==> src/rtl/seg_pkg.sv <==
// Shared constants for the min:sec timer.
//   SEG_0..SEG_9 : active-high 7-segment patterns, bit7 = a ... bit1 = g, bit0 = dp
//   SEG_BLANK    : all segments off
//   count_dir_t  : count direction as seen on the dir input
//   bcd_pair_to_bin : {tens, ones} BCD digits to a plain binary value
package seg_pkg;

    localparam logic [7:0] SEG_0     = 8'b11111100;
    localparam logic [7:0] SEG_1     = 8'b01100000;
    localparam logic [7:0] SEG_2     = 8'b11011010;
    localparam logic [7:0] SEG_3     = 8'b11110010;
    localparam logic [7:0] SEG_4     = 8'b01100110;
    localparam logic [7:0] SEG_5     = 8'b10110110;
    localparam logic [7:0] SEG_6     = 8'b10111110;
    localparam logic [7:0] SEG_7     = 8'b11100000;
    localparam logic [7:0] SEG_8     = 8'b11111110;
    localparam logic [7:0] SEG_9     = 8'b11110110;
    localparam logic [7:0] SEG_BLANK = 8'b00000000;

    typedef enum logic {
        DIR_UP   = 1'b0,
        DIR_DOWN = 1'b1
    } count_dir_t;

    function automatic int unsigned bcd_pair_to_bin(input logic [3:0] tens,
                                                    input logic [3:0] ones);
        return ({28'd0, tens} * 32'd10) + {28'd0, ones};
    endfunction

endpackage

==> src/rtl/min_sec_timer_if.sv <==
// Control and display bundle of the min:sec timer.
//   en, clr, dir, load, load_min, load_sec : controls into the timer
//   min_bcd, sec_bcd                       : current value, BCD {tens, ones}
//   tick, done                             : one-cycle status pulses
//   seg3..seg0                             : 7-segment drive, min tens .. sec ones
// slave = the timer, master = whatever drives it.
interface min_sec_timer_if;

    logic       en;
    logic       clr;
    logic       dir;
    logic       load;
    logic [7:0] load_min;
    logic [7:0] load_sec;
    logic [7:0] min_bcd;
    logic [7:0] sec_bcd;
    logic       tick;
    logic       done;
    logic [7:0] seg3;
    logic [7:0] seg2;
    logic [7:0] seg1;
    logic [7:0] seg0;

    modport slave (
        input  en, clr, dir, load, load_min, load_sec,
        output min_bcd, sec_bcd, tick, done, seg3, seg2, seg1, seg0
    );

    modport master (
        output en, clr, dir, load, load_min, load_sec,
        input  min_bcd, sec_bcd, tick, done, seg3, seg2, seg1, seg0
    );

endinterface

==> src/rtl/seg7_dec.sv <==
// One-digit 7-segment decoder.
//   i_digit : BCD digit 0..9
//   o_seg   : segment pattern, bit7 = a ... bit1 = g, bit0 = dp (always off)
// ACTIVE_LOW = 1 inverts the pattern so a set bit leaves the segment dark.
// Codes above 9 decode to all segments dark.
module seg7_dec
    import seg_pkg::*;
#(
    parameter bit ACTIVE_LOW = 1'b1
) (
    input  logic [3:0] i_digit,
    output logic [7:0] o_seg
);

    logic [7:0] w_pattern;

    always_comb begin
        w_pattern = SEG_BLANK;
        case (i_digit)
            4'd0:    w_pattern = SEG_0;
            4'd1:    w_pattern = SEG_1;
            4'd2:    w_pattern = SEG_2;
            4'd3:    w_pattern = SEG_3;
            4'd4:    w_pattern = SEG_4;
            4'd5:    w_pattern = SEG_5;
            4'd6:    w_pattern = SEG_6;
            4'd7:    w_pattern = SEG_7;
            4'd8:    w_pattern = SEG_8;
            4'd9:    w_pattern = SEG_9;
            default: w_pattern = SEG_BLANK;
        endcase
    end

    assign o_seg = ACTIVE_LOW ? ~w_pattern : w_pattern;

endmodule

==> src/rtl/min_sec_timer.sv <==
// Minutes:seconds up/down timer with 4-digit 7-segment drive.
//   clk   : system clock
//   rst_n : synchronous active-low reset
//   bus   : control inputs, BCD value, tick/done pulses and segment drive
// A prescaler turns TICK_DIV enabled clk cycles into one pending tick; the
// BCD chain advances on the following edge so tick is aligned with the new value.
// Priority per edge: reset > clr > valid load > tick advance.
module min_sec_timer
    import seg_pkg::*;
#(
    parameter int unsigned TICK_DIV       = 8000000,
    parameter int unsigned MIN_MAX        = 59,
    parameter bit          SEG_ACTIVE_LOW = 1'b1
) (
    input  logic            clk,
    input  logic            rst_n,
    min_sec_timer_if.slave  bus
);

    localparam int unsigned   PW         = $clog2(TICK_DIV);
    localparam logic [PW-1:0] PRESC_LAST = PW'(TICK_DIV - 1);
    localparam logic [PW-1:0] PRESC_ONE  = PW'(1);
    localparam logic [3:0]    MAX_T      = 4'(MIN_MAX / 10);
    localparam logic [3:0]    MAX_O      = 4'(MIN_MAX % 10);

    logic [PW-1:0] r_presc;
    logic          r_pend;
    logic [3:0]    r_min_t;
    logic [3:0]    r_min_o;
    logic [3:0]    r_sec_t;
    logic [3:0]    r_sec_o;
    logic          r_tick;
    logic          r_done;

    count_dir_t    w_dir;
    logic [3:0]    w_ld_min_t;
    logic [3:0]    w_ld_min_o;
    logic [3:0]    w_ld_sec_t;
    logic [3:0]    w_ld_sec_o;
    logic          w_load_ok;
    logic          w_is_zero;
    logic [3:0]    w_nxt_min_t;
    logic [3:0]    w_nxt_min_o;
    logic [3:0]    w_nxt_sec_t;
    logic [3:0]    w_nxt_sec_o;
    logic          w_adv_done;

    assign w_dir      = count_dir_t'(bus.dir);
    assign w_ld_min_t = bus.load_min[7:4];
    assign w_ld_min_o = bus.load_min[3:0];
    assign w_ld_sec_t = bus.load_sec[7:4];
    assign w_ld_sec_o = bus.load_sec[3:0];

    assign w_load_ok = bus.load
                     && (w_ld_min_t <= 4'd9) && (w_ld_min_o <= 4'd9)
                     && (w_ld_sec_t <= 4'd5) && (w_ld_sec_o <= 4'd9)
                     && (bcd_pair_to_bin(w_ld_min_t, w_ld_min_o) <= MIN_MAX);

    assign w_is_zero = (r_min_t == 4'd0) && (r_min_o == 4'd0)
                     && (r_sec_t == 4'd0) && (r_sec_o == 4'd0);

    // Value the BCD chain takes on a tick in the current direction.
    always_comb begin
        w_nxt_min_t = r_min_t;
        w_nxt_min_o = r_min_o;
        w_nxt_sec_t = r_sec_t;
        w_nxt_sec_o = r_sec_o;
        w_adv_done  = 1'b0;
        if (w_dir == DIR_UP) begin
            if (r_sec_o != 4'd9) begin
                w_nxt_sec_o = r_sec_o + 4'd1;
            end else begin
                w_nxt_sec_o = 4'd0;
                if (r_sec_t != 4'd5) begin
                    w_nxt_sec_t = r_sec_t + 4'd1;
                end else begin
                    w_nxt_sec_t = 4'd0;
                    if ((r_min_t == MAX_T) && (r_min_o == MAX_O)) begin
                        w_nxt_min_t = 4'd0;
                        w_nxt_min_o = 4'd0;
                        w_adv_done  = 1'b1;
                    end else if (r_min_o != 4'd9) begin
                        w_nxt_min_o = r_min_o + 4'd1;
                    end else begin
                        w_nxt_min_o = 4'd0;
                        w_nxt_min_t = r_min_t + 4'd1;
                    end
                end
            end
        end else if (!w_is_zero) begin
            // 00:00 holds when counting down; any other value borrows normally.
            w_adv_done = (r_min_t == 4'd0) && (r_min_o == 4'd0)
                       && (r_sec_t == 4'd0) && (r_sec_o == 4'd1);
            if (r_sec_o != 4'd0) begin
                w_nxt_sec_o = r_sec_o - 4'd1;
            end else begin
                w_nxt_sec_o = 4'd9;
                if (r_sec_t != 4'd0) begin
                    w_nxt_sec_t = r_sec_t - 4'd1;
                end else begin
                    w_nxt_sec_t = 4'd5;
                    if (r_min_o != 4'd0) begin
                        w_nxt_min_o = r_min_o - 4'd1;
                    end else begin
                        w_nxt_min_o = 4'd9;
                        w_nxt_min_t = r_min_t - 4'd1;
                    end
                end
            end
        end
    end

    // r_pend marks that the prescaler wrapped on the previous edge; the
    // advance it triggers happens regardless of en, so a tick already earned
    // is never stretched by a pause. clr and a valid load discard it.
    always_ff @(posedge clk) begin
        if (!rst_n) begin
            r_presc <= '0;
            r_pend  <= 1'b0;
            r_min_t <= 4'd0;
            r_min_o <= 4'd0;
            r_sec_t <= 4'd0;
            r_sec_o <= 4'd0;
            r_tick  <= 1'b0;
            r_done  <= 1'b0;
        end else if (bus.clr) begin
            r_presc <= '0;
            r_pend  <= 1'b0;
            r_min_t <= 4'd0;
            r_min_o <= 4'd0;
            r_sec_t <= 4'd0;
            r_sec_o <= 4'd0;
            r_tick  <= 1'b0;
            r_done  <= 1'b0;
        end else if (w_load_ok) begin
            r_presc <= '0;
            r_pend  <= 1'b0;
            r_min_t <= w_ld_min_t;
            r_min_o <= w_ld_min_o;
            r_sec_t <= w_ld_sec_t;
            r_sec_o <= w_ld_sec_o;
            r_tick  <= 1'b0;
            r_done  <= 1'b0;
        end else begin
            r_tick <= r_pend;
            r_done <= r_pend & w_adv_done;
            if (r_pend) begin
                r_min_t <= w_nxt_min_t;
                r_min_o <= w_nxt_min_o;
                r_sec_t <= w_nxt_sec_t;
                r_sec_o <= w_nxt_sec_o;
            end
            if (bus.en) begin
                if (r_presc == PRESC_LAST) begin
                    r_presc <= '0;
                    r_pend  <= 1'b1;
                end else begin
                    r_presc <= r_presc + PRESC_ONE;
                    r_pend  <= 1'b0;
                end
            end else begin
                r_pend <= 1'b0;
            end
        end
    end

    assign bus.min_bcd = {r_min_t, r_min_o};
    assign bus.sec_bcd = {r_sec_t, r_sec_o};
    assign bus.tick    = r_tick;
    assign bus.done    = r_done;

    seg7_dec #(.ACTIVE_LOW(SEG_ACTIVE_LOW)) u_dec_min_t (.i_digit(r_min_t), .o_seg(bus.seg3));
    seg7_dec #(.ACTIVE_LOW(SEG_ACTIVE_LOW)) u_dec_min_o (.i_digit(r_min_o), .o_seg(bus.seg2));
    seg7_dec #(.ACTIVE_LOW(SEG_ACTIVE_LOW)) u_dec_sec_t (.i_digit(r_sec_t), .o_seg(bus.seg1));
    seg7_dec #(.ACTIVE_LOW(SEG_ACTIVE_LOW)) u_dec_sec_o (.i_digit(r_sec_o), .o_seg(bus.seg0));

endmodule

==> src/flat_wrapper.sv <==
// flat-port wrapper written by rule: the top's interface ports become plain ports
module min_sec_timer_flat import seg_pkg::*;
#(
    parameter int unsigned TICK_DIV       = 8000000,
    parameter int unsigned MIN_MAX        = 59,
    parameter bit          SEG_ACTIVE_LOW = 1'b1
)
  (clk, rst_n, bus_en, bus_clr, bus_dir, bus_load, bus_load_min, bus_load_sec, bus_min_bcd, bus_sec_bcd, bus_tick, bus_done, bus_seg3, bus_seg2, bus_seg1, bus_seg0);
  min_sec_timer_if bus_i ();
  input  logic clk;
  input  logic rst_n;
  input wire logic [$bits(bus_i.en)-1:0] bus_en;
  input wire logic [$bits(bus_i.clr)-1:0] bus_clr;
  input wire logic [$bits(bus_i.dir)-1:0] bus_dir;
  input wire logic [$bits(bus_i.load)-1:0] bus_load;
  input wire logic [$bits(bus_i.load_min)-1:0] bus_load_min;
  input wire logic [$bits(bus_i.load_sec)-1:0] bus_load_sec;
  output wire logic [$bits(bus_i.min_bcd)-1:0] bus_min_bcd;
  output wire logic [$bits(bus_i.sec_bcd)-1:0] bus_sec_bcd;
  output wire logic [$bits(bus_i.tick)-1:0] bus_tick;
  output wire logic [$bits(bus_i.done)-1:0] bus_done;
  output wire logic [$bits(bus_i.seg3)-1:0] bus_seg3;
  output wire logic [$bits(bus_i.seg2)-1:0] bus_seg2;
  output wire logic [$bits(bus_i.seg1)-1:0] bus_seg1;
  output wire logic [$bits(bus_i.seg0)-1:0] bus_seg0;
  assign bus_i.en = bus_en;
  assign bus_i.clr = bus_clr;
  assign bus_i.dir = bus_dir;
  assign bus_i.load = bus_load;
  assign bus_i.load_min = bus_load_min;
  assign bus_i.load_sec = bus_load_sec;
  assign bus_min_bcd = bus_i.min_bcd;
  assign bus_sec_bcd = bus_i.sec_bcd;
  assign bus_tick = bus_i.tick;
  assign bus_done = bus_i.done;
  assign bus_seg3 = bus_i.seg3;
  assign bus_seg2 = bus_i.seg2;
  assign bus_seg1 = bus_i.seg1;
  assign bus_seg0 = bus_i.seg0;
  min_sec_timer #(.TICK_DIV(TICK_DIV), .MIN_MAX(MIN_MAX), .SEG_ACTIVE_LOW(SEG_ACTIVE_LOW)) u_core (.clk(clk), .rst_n(rst_n), .bus(bus_i));
endmodule
==> config.mk <==
export PLATFORM = asap7
export DESIGN_NAME = min_sec_timer_flat
export DESIGN_NICKNAME = d
export VERILOG_FILES = /design/src/rtl/seg_pkg.sv /design/src/rtl/min_sec_timer_if.sv /design/src/rtl/seg7_dec.sv /design/src/rtl/min_sec_timer.sv /design/src/flat_wrapper.sv
export SDC_FILE = /design/constraint.sdc
export NUM_CORES = 1
export LEC_CHECK = 0
export BUFFER_PORTS_ARGS = -buffer_cell BUFx2_ASAP7_75t_R
export CAP_MARGIN = 20
export CORE_UTILIZATION = 58
export CORNER = WC
export CTS_CLUSTER_SIZE = 20
export DETAILED_ROUTE_END_ITERATION = 7
export PLACE_DENSITY_LB_ADDON = 0.05
export REMOVE_ABC_BUFFERS = 1
export SYNTH_ARGS = -nofsm -noshare
export SYNTH_HDL_FRONTEND = slang
export SYNTH_SLANG_ARGS = --single-unit
export TNS_END_PERCENT = 5
==> constraint.sdc <==
# times in ps, capacitances in fF
create_clock -name clk -period 840 [get_ports clk]
set_input_delay 168 -clock clk [delete_from_list [all_inputs] [get_ports clk]]
set_output_delay 168 -clock clk [all_outputs]
set_load 1 [all_outputs]
==> flow_summary.yaml, run 1 <==
outcome:
  status: "finished clean"
critical_path:
  crit_top_cell: "INVx1"
  worstPathCellList: "BUFx2 > INVx1 > FAx1 > OR2x2 > AO221x1 > AO32x1 > OAI21x1 > AND2x2 > AOI22x1 > INVx1 > OR4x1 > OA211x2"
  cp_slowest_stage_delay_ps: 71
  worstPathArrival_ps: 805
  crit_family: "compound AO/OA/AOI/OAI gates"
  critPathBufInv: 3
  crit_type: "input pin to register"
  rr_endpoint: "u_core.u_dec_min_o.w_pattern[4]"
  critPathLaunchType: "input pin"
  reg2reg_from: "u_core.r_sec_t[0]"
  path_max_fanout: 11
  ff2ff_path_depth: 8
  worstPathRequired_ps: 932
  crit_path_end_kind: "register"
  cp_slowest_cell: "AND2x2"
  worst-r2r-setup-slack_ps: 141
sta:
  fin_crit_ps: 713
  fin_ws_ps: 127
  tightest_slew_ps: 154
  finalSetupTns_ps: 0
  max_freq_mhz: 1400
  relSlewSlack_pct: 51.9
  hold_violations: 0
  finalSetupViolations: 0
  skew_ps: 8.68
  finalCritPeriodShare_pct: 84.9
  slew_violations: 0
  rsz0062_at_grt: "no"
pwr:
  switchingPower_mw: 0.0369
  ir_drop_v: 0.00111
  comb_power_share_pct: 11.7
  p_seq_share_pct: 54.0
  clkPwrFrac_pct: 34.3
  p_int_mw: 0.108
  leakagePower_nw: 954
  p_per_area_nw_per_um2: 2050
  p_sw_share_pct: 25.3
global_routing:
  gr-usage-all-layers_pct: 9.09
  grt_max_degree: 21
  grt_overflow: 0
  grt_pass1_vias: 4441
  grt_pass1_wl_um: 1960
placement:
  place_ws_ps: 28.2
  place_congestion: 0.609
  portBuffers: 67
  dp_hpwl_um: 908
clock_network:
  clock_path_buffers: 2
  cts_tree: "built"
  cts_resized: 0
  hold_buffers: 0
  cts_buffers: 9
  cts_setup_buffers: 0
  htree_levels: 3
  path_clk_slew_ps: 53
  cts_sinks: 70
  cts_root_buffer: "BUFx2"
  clock_latency_ps: 98
worst_hold_path:
  worstHoldStart: "u_core.r_presc[7]"
  hold_end: "u_core.r_presc[7]"
  whs_path_depth: 2
  min_path_type: "register to register"
synthesis:
  postSynthCellCount: 522
  synth_cell_types: 44
  async_flop_share_pct: 0
  synth_ff_type: "DFFHQNx1"
  synth_most_common_cell: "DFFHQNx1"
  synth_area_um2: 65.5
  synth_seq_area_share_pct: 31.2
  synth_area_leaders: "DFFHQNx1 31%, AND3x1 5.3%, OR3x1 4.9%"
  synth-seq-cells: 70
  yosys_warnings: 1
  syn-mean-instance-area_um2: 0.126
  synth_area_leader_cell: "DFFHQNx1"
  synth_common_cells: "70 x DFFHQNx1, 47 x INVx1, 40 x AND3x1, 37 x OR3x1, 32 x NAND2x1"
  yosysTopAreaCellShare_pct: 31.2
cells_and_area:
  final_util_pct: 63.7
  fillCellCount: 592
  diodes: 0
  finalNetCount: 589
  synthToLayoutAreaGrowth_pct: 8.37
  drive_gt1_share_pct: 34.4
route:
  drt-initial-drc-count: 127
  drc: 0
  via_per_inst: 7.36
  wl_per_cell_um: 1.82
  routed_wl_um: 1180
  dr.pass1.iters: 4
  via_count: 4771
  ant_nets: 0
job:
  drv_cap: 0
floorplanning:
  die_x_um: 12.6
  placementRows: 39
  dieArea_um2: 159
  die_h_um: 12.6
  core_area_um2: 111
  start_util_pct: 58.8
  boundaryPins: 72
==> through the flow <==
stage               total power, mW  hold WS [ps]  instances  instance area (um^2)
finish                        0.146          97.9        648                  71.0
global route                  0.150          99.0        648                  71.0
CTS                           0.146          98.7        648                  71.0
detailed placement           0.0990          98.6        633                  69.5
global placement             0.0989          97.7        633                  69.5
floorplan                    0.0939          94.7        479                  61.6
==> cell families after synthesis <==
logic type	Yosys count	synth area share [%]
DFF	70	31.2
and+or+nand+nor	195	28.3
other	1	0.0668
adders and majority gates	1	0.312
AOI/OAI and AO/OA	139	25.3
buffers and inverters	94	9.39
xor gates and xnor gates	22	5.38
==> final cells by class <==
cell class	instances	area, um^2	area share, %
tie	4	0.175	0.246
tap	78	2.27	3.20
sequential	70	20.4	28.7
timing repair buffer	76	5.54	7.80
multi-input combinational	357	38.9	54.8
clock inverter	2	0.146	0.205
inverter	48	2.14	3.02
clock buffer	13	1.40	1.97
==> power groups by stage <==
stage	registers [mW]	clock network, mW	logic (mW)
finish	0.0786	0.0499	0.0171
global route	0.0787	0.0530	0.0179
CTS	0.0786	0.0504	0.0171
detailed placement	0.0820	0	0.0170
global placement	0.0820	0	0.0169
floorplan	0.0820	0	0.0118
==> cell usage in the layout (no fill, tap or decap), types with 10 or more instances in the layout <==
| master | netlist | routed |
|---|---|---|
| XNOR2x2 | 14 | 14 |
| OR3x1 | 37 | 37 |
| AO21x1 | 31 | 31 |
| OAI21x1 | 22 | 22 |
| OA21x2 | 25 | 25 |
| BUFx2 | 27 | 86 |
| AND2x2 | 22 | 22 |
| AND4x1 | 11 | 11 |
| AOI21x1 | 15 | 15 |
| OR4x1 | 10 | 10 |
| NOR2x1 | 14 | 14 |
| NAND2x1 | 32 | 32 |
| OA211x2 | 14 | 14 |
| AND3x1 | 40 | 40 |
| DFFHQNx1 | 70 | 70 |
| INVx1 | 47 | 47 |
==> sequential cells by signal (all words and copies together), names as in the netlist, 4 cells and up <==
register / flops
u_core.u_dec_sec_o.w_pattern: 7
u_core.r_min_t: 4
u_core.u_dec_sec_t.w_pattern: 7
u_core.r_presc: 23
u_core.r_sec_t: 4
u_core.u_dec_min_t.w_pattern: 7
u_core.r_min_o: 4
u_core.u_dec_min_o.w_pattern: 7
u_core.r_sec_o: 4
==> worst register-to-register path, delay by kind of cell, from the launching register on <==
kind / cells / stage delay, ps
DFF: 1 / 143
AOI/OAI and AO/OA: 4 / 270
and+or+nand+nor: 4 / 285
==> worst max path at each step <==
| stage | startpoint | to | slack, ps | cells after the start |
|---|---|---|---|---|
| after CTS | bus_load_min[5] | u_core.u_dec_min_t.w_pattern[7] | 130 | 12 |
| final | bus_load_min[5] | u_core.u_dec_min_t.w_pattern[7] | 127 | 12 |
| after floorplan | bus_load_min[5] | u_core.u_dec_min_t.w_pattern[4] | 70 | 11 |
| after global routing | bus_load_min[5] | u_core.u_dec_min_t.w_pattern[7] | 106 | 12 |
| after global placement | bus_load_min[5] | u_core.u_dec_min_t.w_pattern[4] | 45 | 12 |
| after detailed placement | bus_load_min[5] | u_core.u_dec_min_t.w_pattern[7] | 28 | 12 |
==> routing by layer <==
| metal | up-vias | track usage [%] | part of all wire [%] | wire length, um |
|---|---|---|---|---|
| M1 | 1918 | - | - | - |
| M2 | 2566 | 19.6 | 38 | 442 |
| M3 | 223 | 18.9 | 52 | 616 |
| M4 | 64 | 2.37 | 5.8 | 68 |
| M5 | 0 | 3.41 | 4.2 | 50 |
| M6 | 0 | 0 | 0 | 0 |
| M7 | - | 0 | 0 | 0 |
(Power assumes the default switching activity.)
==> inputs of run 2 (changes only) <==
==> constraint.sdc (replaced) <==
# times in ps, capacitances in fF
create_clock -name clk -period 670 [get_ports clk]
set_input_delay 134 -clock clk [delete_from_list [all_inputs] [get_ports clk]]
set_output_delay 134 -clock clk [all_outputs]
set_load 1 [all_outputs]
==> flow_summary.yaml, run 2 (synthesis gave the netlist of run 1 again) <==
clock_network:
  clock_latency_ps: 100
  path_clk_slew_ps: 57
  htree_levels: 3
  cts_buffers: 9
  cts_setup_buffers: 0
  clock_path_buffers: 2
  cts_sinks: 70
  cts_root_buffer: "BUFx2"
  cts_tree: "built"
  hold_buffers: 0
  cts_resized: 0
sta:
  hold_violations: 0
  skew_ps: 10.7
  relSlewSlack_pct: 51.0
  rsz0062_at_grt: "no"
  finalCritPeriodShare_pct: 91.7
  slew_violations: 0
  max_freq_mhz: 1630
  tightest_slew_ps: 157
  finalSetupTns_ps: 0
  fin_crit_ps: 615
  finalSetupViolations: 0
critical_path:
  path_max_fanout: 12
  worstPathArrival_ps: 692
  critPathLaunchType: "register"
  crit_type: "register to register"
  crit_path_end_kind: "register"
  worstPathRequired_ps: 748
cells_and_area:
  multi_input_area_um2: 38.9
  finalNetCount: 649
  top_register: "u_core.r_presc"
  mostFrequentLayoutCells: "133 x BUFx2, 70 x DFFHQNx1, 47 x INVx1"
  fillCellCount: 647
  largest_register_ffs: 23
  diodes: 0
  regArea_um2: 20.4
  drive_gt1_share_pct: 40.7
  layout_commonest_cell: "BUFx2"
  stdcell_count: 709
  synthToLayoutAreaGrowth_pct: 15.8
pwr:
  p_per_area_nw_per_um2: 2440
  ir_drop_v: 0.00223
  p_total_mw: 0.185
  leakagePower_nw: 1070
route:
  via_per_inst: 7.09
  routed_wl_um: 1250
  dr.pass1.iters: 2
  wl_per_cell_um: 1.76
  drc: 0
  ant_nets: 0
  drt-initial-drc-count: 87
  via_count: 5026
placement:
  place_congestion: 0.633
  placed_cells: 693
  dp_hpwl_um: 994
  portBuffers: 67
floorplanning:
  die_x_um: 12.6
  die_h_um: 12.6
  boundaryPins: 72
  core_area_um2: 111
  start_util_pct: 58.8
  placementRows: 39
  dieArea_um2: 159
worst_hold_path:
  min_path_type: "input pin to register"
global_routing:
  gr-usage-all-layers_pct: 9.68
  grt_max_degree: 21
  grt_pass1_wl_um: 2080
  grt_pass1_vias: 4848
  grt_overflow: 0
outcome:
  status: "finished clean"
job:
  drv_cap: 0
-- run 2: cell count changes in the layout (fill, tap and decap cells not counted) --
cell,delta
INVx3,-1
BUFx10,+2
BUFx3,+7
BUFx6f,+5
BUFx2,+47
INVx5,+2
BUFx24,-1
-- run 2: metal layers --
layer	GRT usage, %	routed length, um	part of all wire [%]	vias up
M7	0	0	0	-
M6	0	0	0	0
M5	3.26	44	3.5	0
M4	2.32	79	6.3	62
M3	21.8	684	55	241
M2	19.3	442	35	2684
M1	-	-	-	2039
-- run 2: through the flow --
stage               util, %  instance area, um^2  worst slack, ps  hold slack [ps]
floorplan                 -                 61.6            -66.2             94.7
global placement       66.7                 74.3            -5.89             97.8
detailed placement     66.7                 74.3            -9.55             97.8
CTS                    68.1                 75.9             59.3             66.0
global route           68.1                 75.9             39.4             60.7
finish                 68.1                 75.9             55.3             70.0
-- run 2: critical path, stage by stage (launching register included) --
cell,delay [ps]
DFFHQNx1,133
OR3x1,60
AO21x1,41
BUFx2,40
NOR3x2,20
BUFx2,38
AOI21x1,17
AO221x1,56
OA211x2,64
BUFx6f,39
XNOR2x2,46
OA211x2,36
-- run 2: cell type report --
class / count / area share, %
Clock inverter: 3 / 0.365
Clock buffer: 13 / 1.71
Tap cell: 78 / 3.00
Sequential cell: 70 / 26.9
Timing Repair Buffer: 136 / 13.7
Inverter: 48 / 2.82
Tie cell: 4 / 0.231
Multi-Input combinational cell: 357 / 51.3
-- run 2: where the power goes --
group	switching, mW	internal (mW)
sequential	0.000401	0.0977
clock	0.0360	0.0267
combinational	0.0125	0.0108
-- run 2: final timing paths --
| check | endpoint | cells after the start | from | slack, ps |
|---|---|---|---|---|
| worst max-delay path | u_core.u_dec_min_o.w_pattern[4] | 11 | u_core.r_sec_o[3] | 55 |
| worst min register to register | u_core.bus.done | 1 | u_core.r_sec_o[1] | 97 |
| worst min-delay path | u_core.r_pend | 2 | bus_en | 70 |
| worst max register to register | u_core.u_dec_min_o.w_pattern[4] | 11 | u_core.r_sec_o[3] | 55 |
==> inputs of run 3 (changes only) <==
--- a/config.mk
+++ b/config.mk
@@ -7,13 +7,15 @@
 export LEC_CHECK = 0
 export BUFFER_PORTS_ARGS = -buffer_cell BUFx2_ASAP7_75t_R
 export CAP_MARGIN = 20
-export CORE_UTILIZATION = 58
+export CORE_UTILIZATION = 57
 export CORNER = WC
-export CTS_CLUSTER_SIZE = 20
+export CTS_CLUSTER_SIZE = 16
 export DETAILED_ROUTE_END_ITERATION = 7
 export PLACE_DENSITY_LB_ADDON = 0.05
 export REMOVE_ABC_BUFFERS = 1
 export SYNTH_ARGS = -nofsm -noshare
 export SYNTH_HDL_FRONTEND = slang
+export SYNTH_HIERARCHICAL = 1
+export SYNTH_MINIMUM_KEEP_SIZE = 0
 export SYNTH_SLANG_ARGS = --single-unit
 export TNS_END_PERCENT = 5
==> flow_summary.yaml, run 3 <==
outcome:
  status: "finished clean"
cells_and_area:
  synthToLayoutAreaGrowth_pct: 8.13
  stdcell_count: 593
  drive_gt1_share_pct: 35.6
  largest_register_ffs: 23
  final_util_pct: 63.7
  layout_commonest_cell: "BUFx2"
  mostFrequentLayoutCells: "77 x BUFx2, 46 x AND3x1, 44 x INVx1"
  top_register: "u_core/r_presc"
  diodes: 0
  finalNetCount: 544
synthesis:
  async_flop_share_pct: 0
  synth_cell_types: 36
  synth_common_cells: "46 x AND3x1, 44 x INVx1, 42 x DFFHQNx1, 36 x NAND2x1, 34 x OR3x1"
  synth-seq-cells: 42
  synth_area_um2: 54.2
  synth_area_leader_cell: "DFFHQNx1"
  synth_ff_type: "DFFHQNx1"
  syn-mean-instance-area_um2: 0.112
  synth_most_common_cell: "AND3x1"
  synth_seq_area_share_pct: 22.6
  postSynthCellCount: 484
  yosysTopAreaCellShare_pct: 22.6
  synth_area_leaders: "DFFHQNx1 23%, AND3x1 7.4%, NAND2x1 5.8%"
  yosys_warnings: 37
clock_network:
  clock_path_buffers: 2
  clock_latency_ps: 85
  cts_sinks: 42
  cts_root_buffer: "BUFx2"
  cts_resized: 0
  cts_setup_buffers: 0
  cts_tree: "built"
  path_clk_slew_ps: 64
  cts_buffers: 5
  hold_buffers: 0
  htree_levels: 2
critical_path:
  worstPathRequired_ps: 536
  critPathLaunchType: "register"
  crit_type: "register to primary output"
  path_max_fanout: 13
  worstPathArrival_ps: 501
  crit_path_end_kind: "primary output"
placement:
  dp_hpwl_um: 812
  place_congestion: 0.539
  placed_cells: 585
  portBuffers: 67
route:
  drt-initial-drc-count: 39
  drc: 0
  via_count: 4437
  ant_nets: 0
  dr.pass1.iters: 4
  via_per_inst: 7.48
  routed_wl_um: 1080
  wl_per_cell_um: 1.81
pwr:
  p_per_area_nw_per_um2: 1850
  leakagePower_nw: 841
  ir_drop_v: 0.00102
global_routing:
  grt_max_degree: 28
  grt_pass1_wl_um: 1760
  grt_pass1_vias: 4065
  grt_overflow: 0
  gr-usage-all-layers_pct: 9.35
sta:
  hold_violations: 0
  finalCritPeriodShare_pct: 94.7
  max_freq_mhz: 1580
  skew_ps: 9.36
  fin_crit_ps: 635
  slew_violations: 0
  tightest_slew_ps: 170
  whs_ps: 83.3
  rsz0062_at_grt: "no"
  relSlewSlack_pct: 46.8
  finalSetupTns_ps: 0
  finalSetupViolations: 0
floorplanning:
  boundaryPins: 72
  die_x_um: 11.7
  core_area_um2: 91.9
  start_util_pct: 59.0
  placementRows: 35
  die_h_um: 11.7
  dieArea_um2: 138
job:
  drv_cap: 0
worst_hold_path:
  min_path_type: "input pin to register"
## run 3: changes by cell type in the layout (fill, tap and decap cells not counted), sizes merged, moves of 7 or more
cell,delta
AO221,+7
OAI21,-8
BUF,-70
NOR2,+13
AND3,+7
XNOR2,-7
DFFHQN,-28
AOI21,-9
OR2,+8
## run 3: final cells by class
type | instances | area [um^2]
Multi-Input combinational cell | 352 | 36.1
Fill cell | 532 | 33.3
Sequential cell | 42 | 12.2
Timing Repair Buffer | 72 | 5.26
Tap cell | 70 | 2.04
Inverter | 45 | 1.98
Clock buffer | 7 | 0.642
Tie cell | 4 | 0.175
Clock inverter | 1 | 0.102
## run 3: critical path: stages, from the launching register on
cell and delay [ps]:
DFFHQNx1 144, INVx1 99, OA21x2 58, OR2x2 39, OR3x1 45, BUFx2 31
## run 3: stage by stage
step | total power, mW | worst slack [ps] | area (um^2)
after floorplan | 0.0723 | 144 | 50.5
after global placement | 0.0775 | 99.5 | 57.8
after detailed placement | 0.0776 | 96.6 | 57.8
after CTS | 0.108 | 41.1 | 58.6
after global routing | 0.111 | 13.3 | 58.6
final | 0.108 | 35.3 | 58.6
## run 3: routing by layer
metal / GRT usage (%) / wire length [um] / up-vias
M7: 0 / 0 / -
M3: 19.4 / 534 / 284
M4: 2.75 / 100 / 59
M5: 2.33 / 40 / 0
M1: - / - / 1766
M6: 0 / 0 / 0
M2: 20.8 / 399 / 2328
## run 3: power by group
group          total (mW)  internal (mW)  switching, mW
Clock              0.0330         0.0129         0.0201
Sequential         0.0589         0.0583       0.000471
Combinational      0.0164        0.00730        0.00834
## run 3: kinds of logic after synthesis
| family | count (synthesis) | synth area share [%] |
|---|---|---|
| xor gates and xnor gates | 14 | 4.17 |
| DFF | 42 | 22.6 |
| AOI/OAI and AO/OA | 126 | 26.9 |
| and+or+nand+nor | 212 | 35.6 |
| buffers and inverters | 86 | 10.4 |
| other | 4 | 0.323 |
## run 3: final timing paths
check	cells past startpoint	slack [ps]	to	startpoint
setup / recovery	5	35	bus_seg0[4]	u_core/r_sec_o[1]
hold / removal	3	83	u_core/r_min_o[2]	bus_load_min[2]
setup reg to reg	6	118	u_core/r_presc[21]	u_core/r_presc[2]
hold reg to reg	2	97	u_core/r_presc[4]	u_core/r_presc[4]
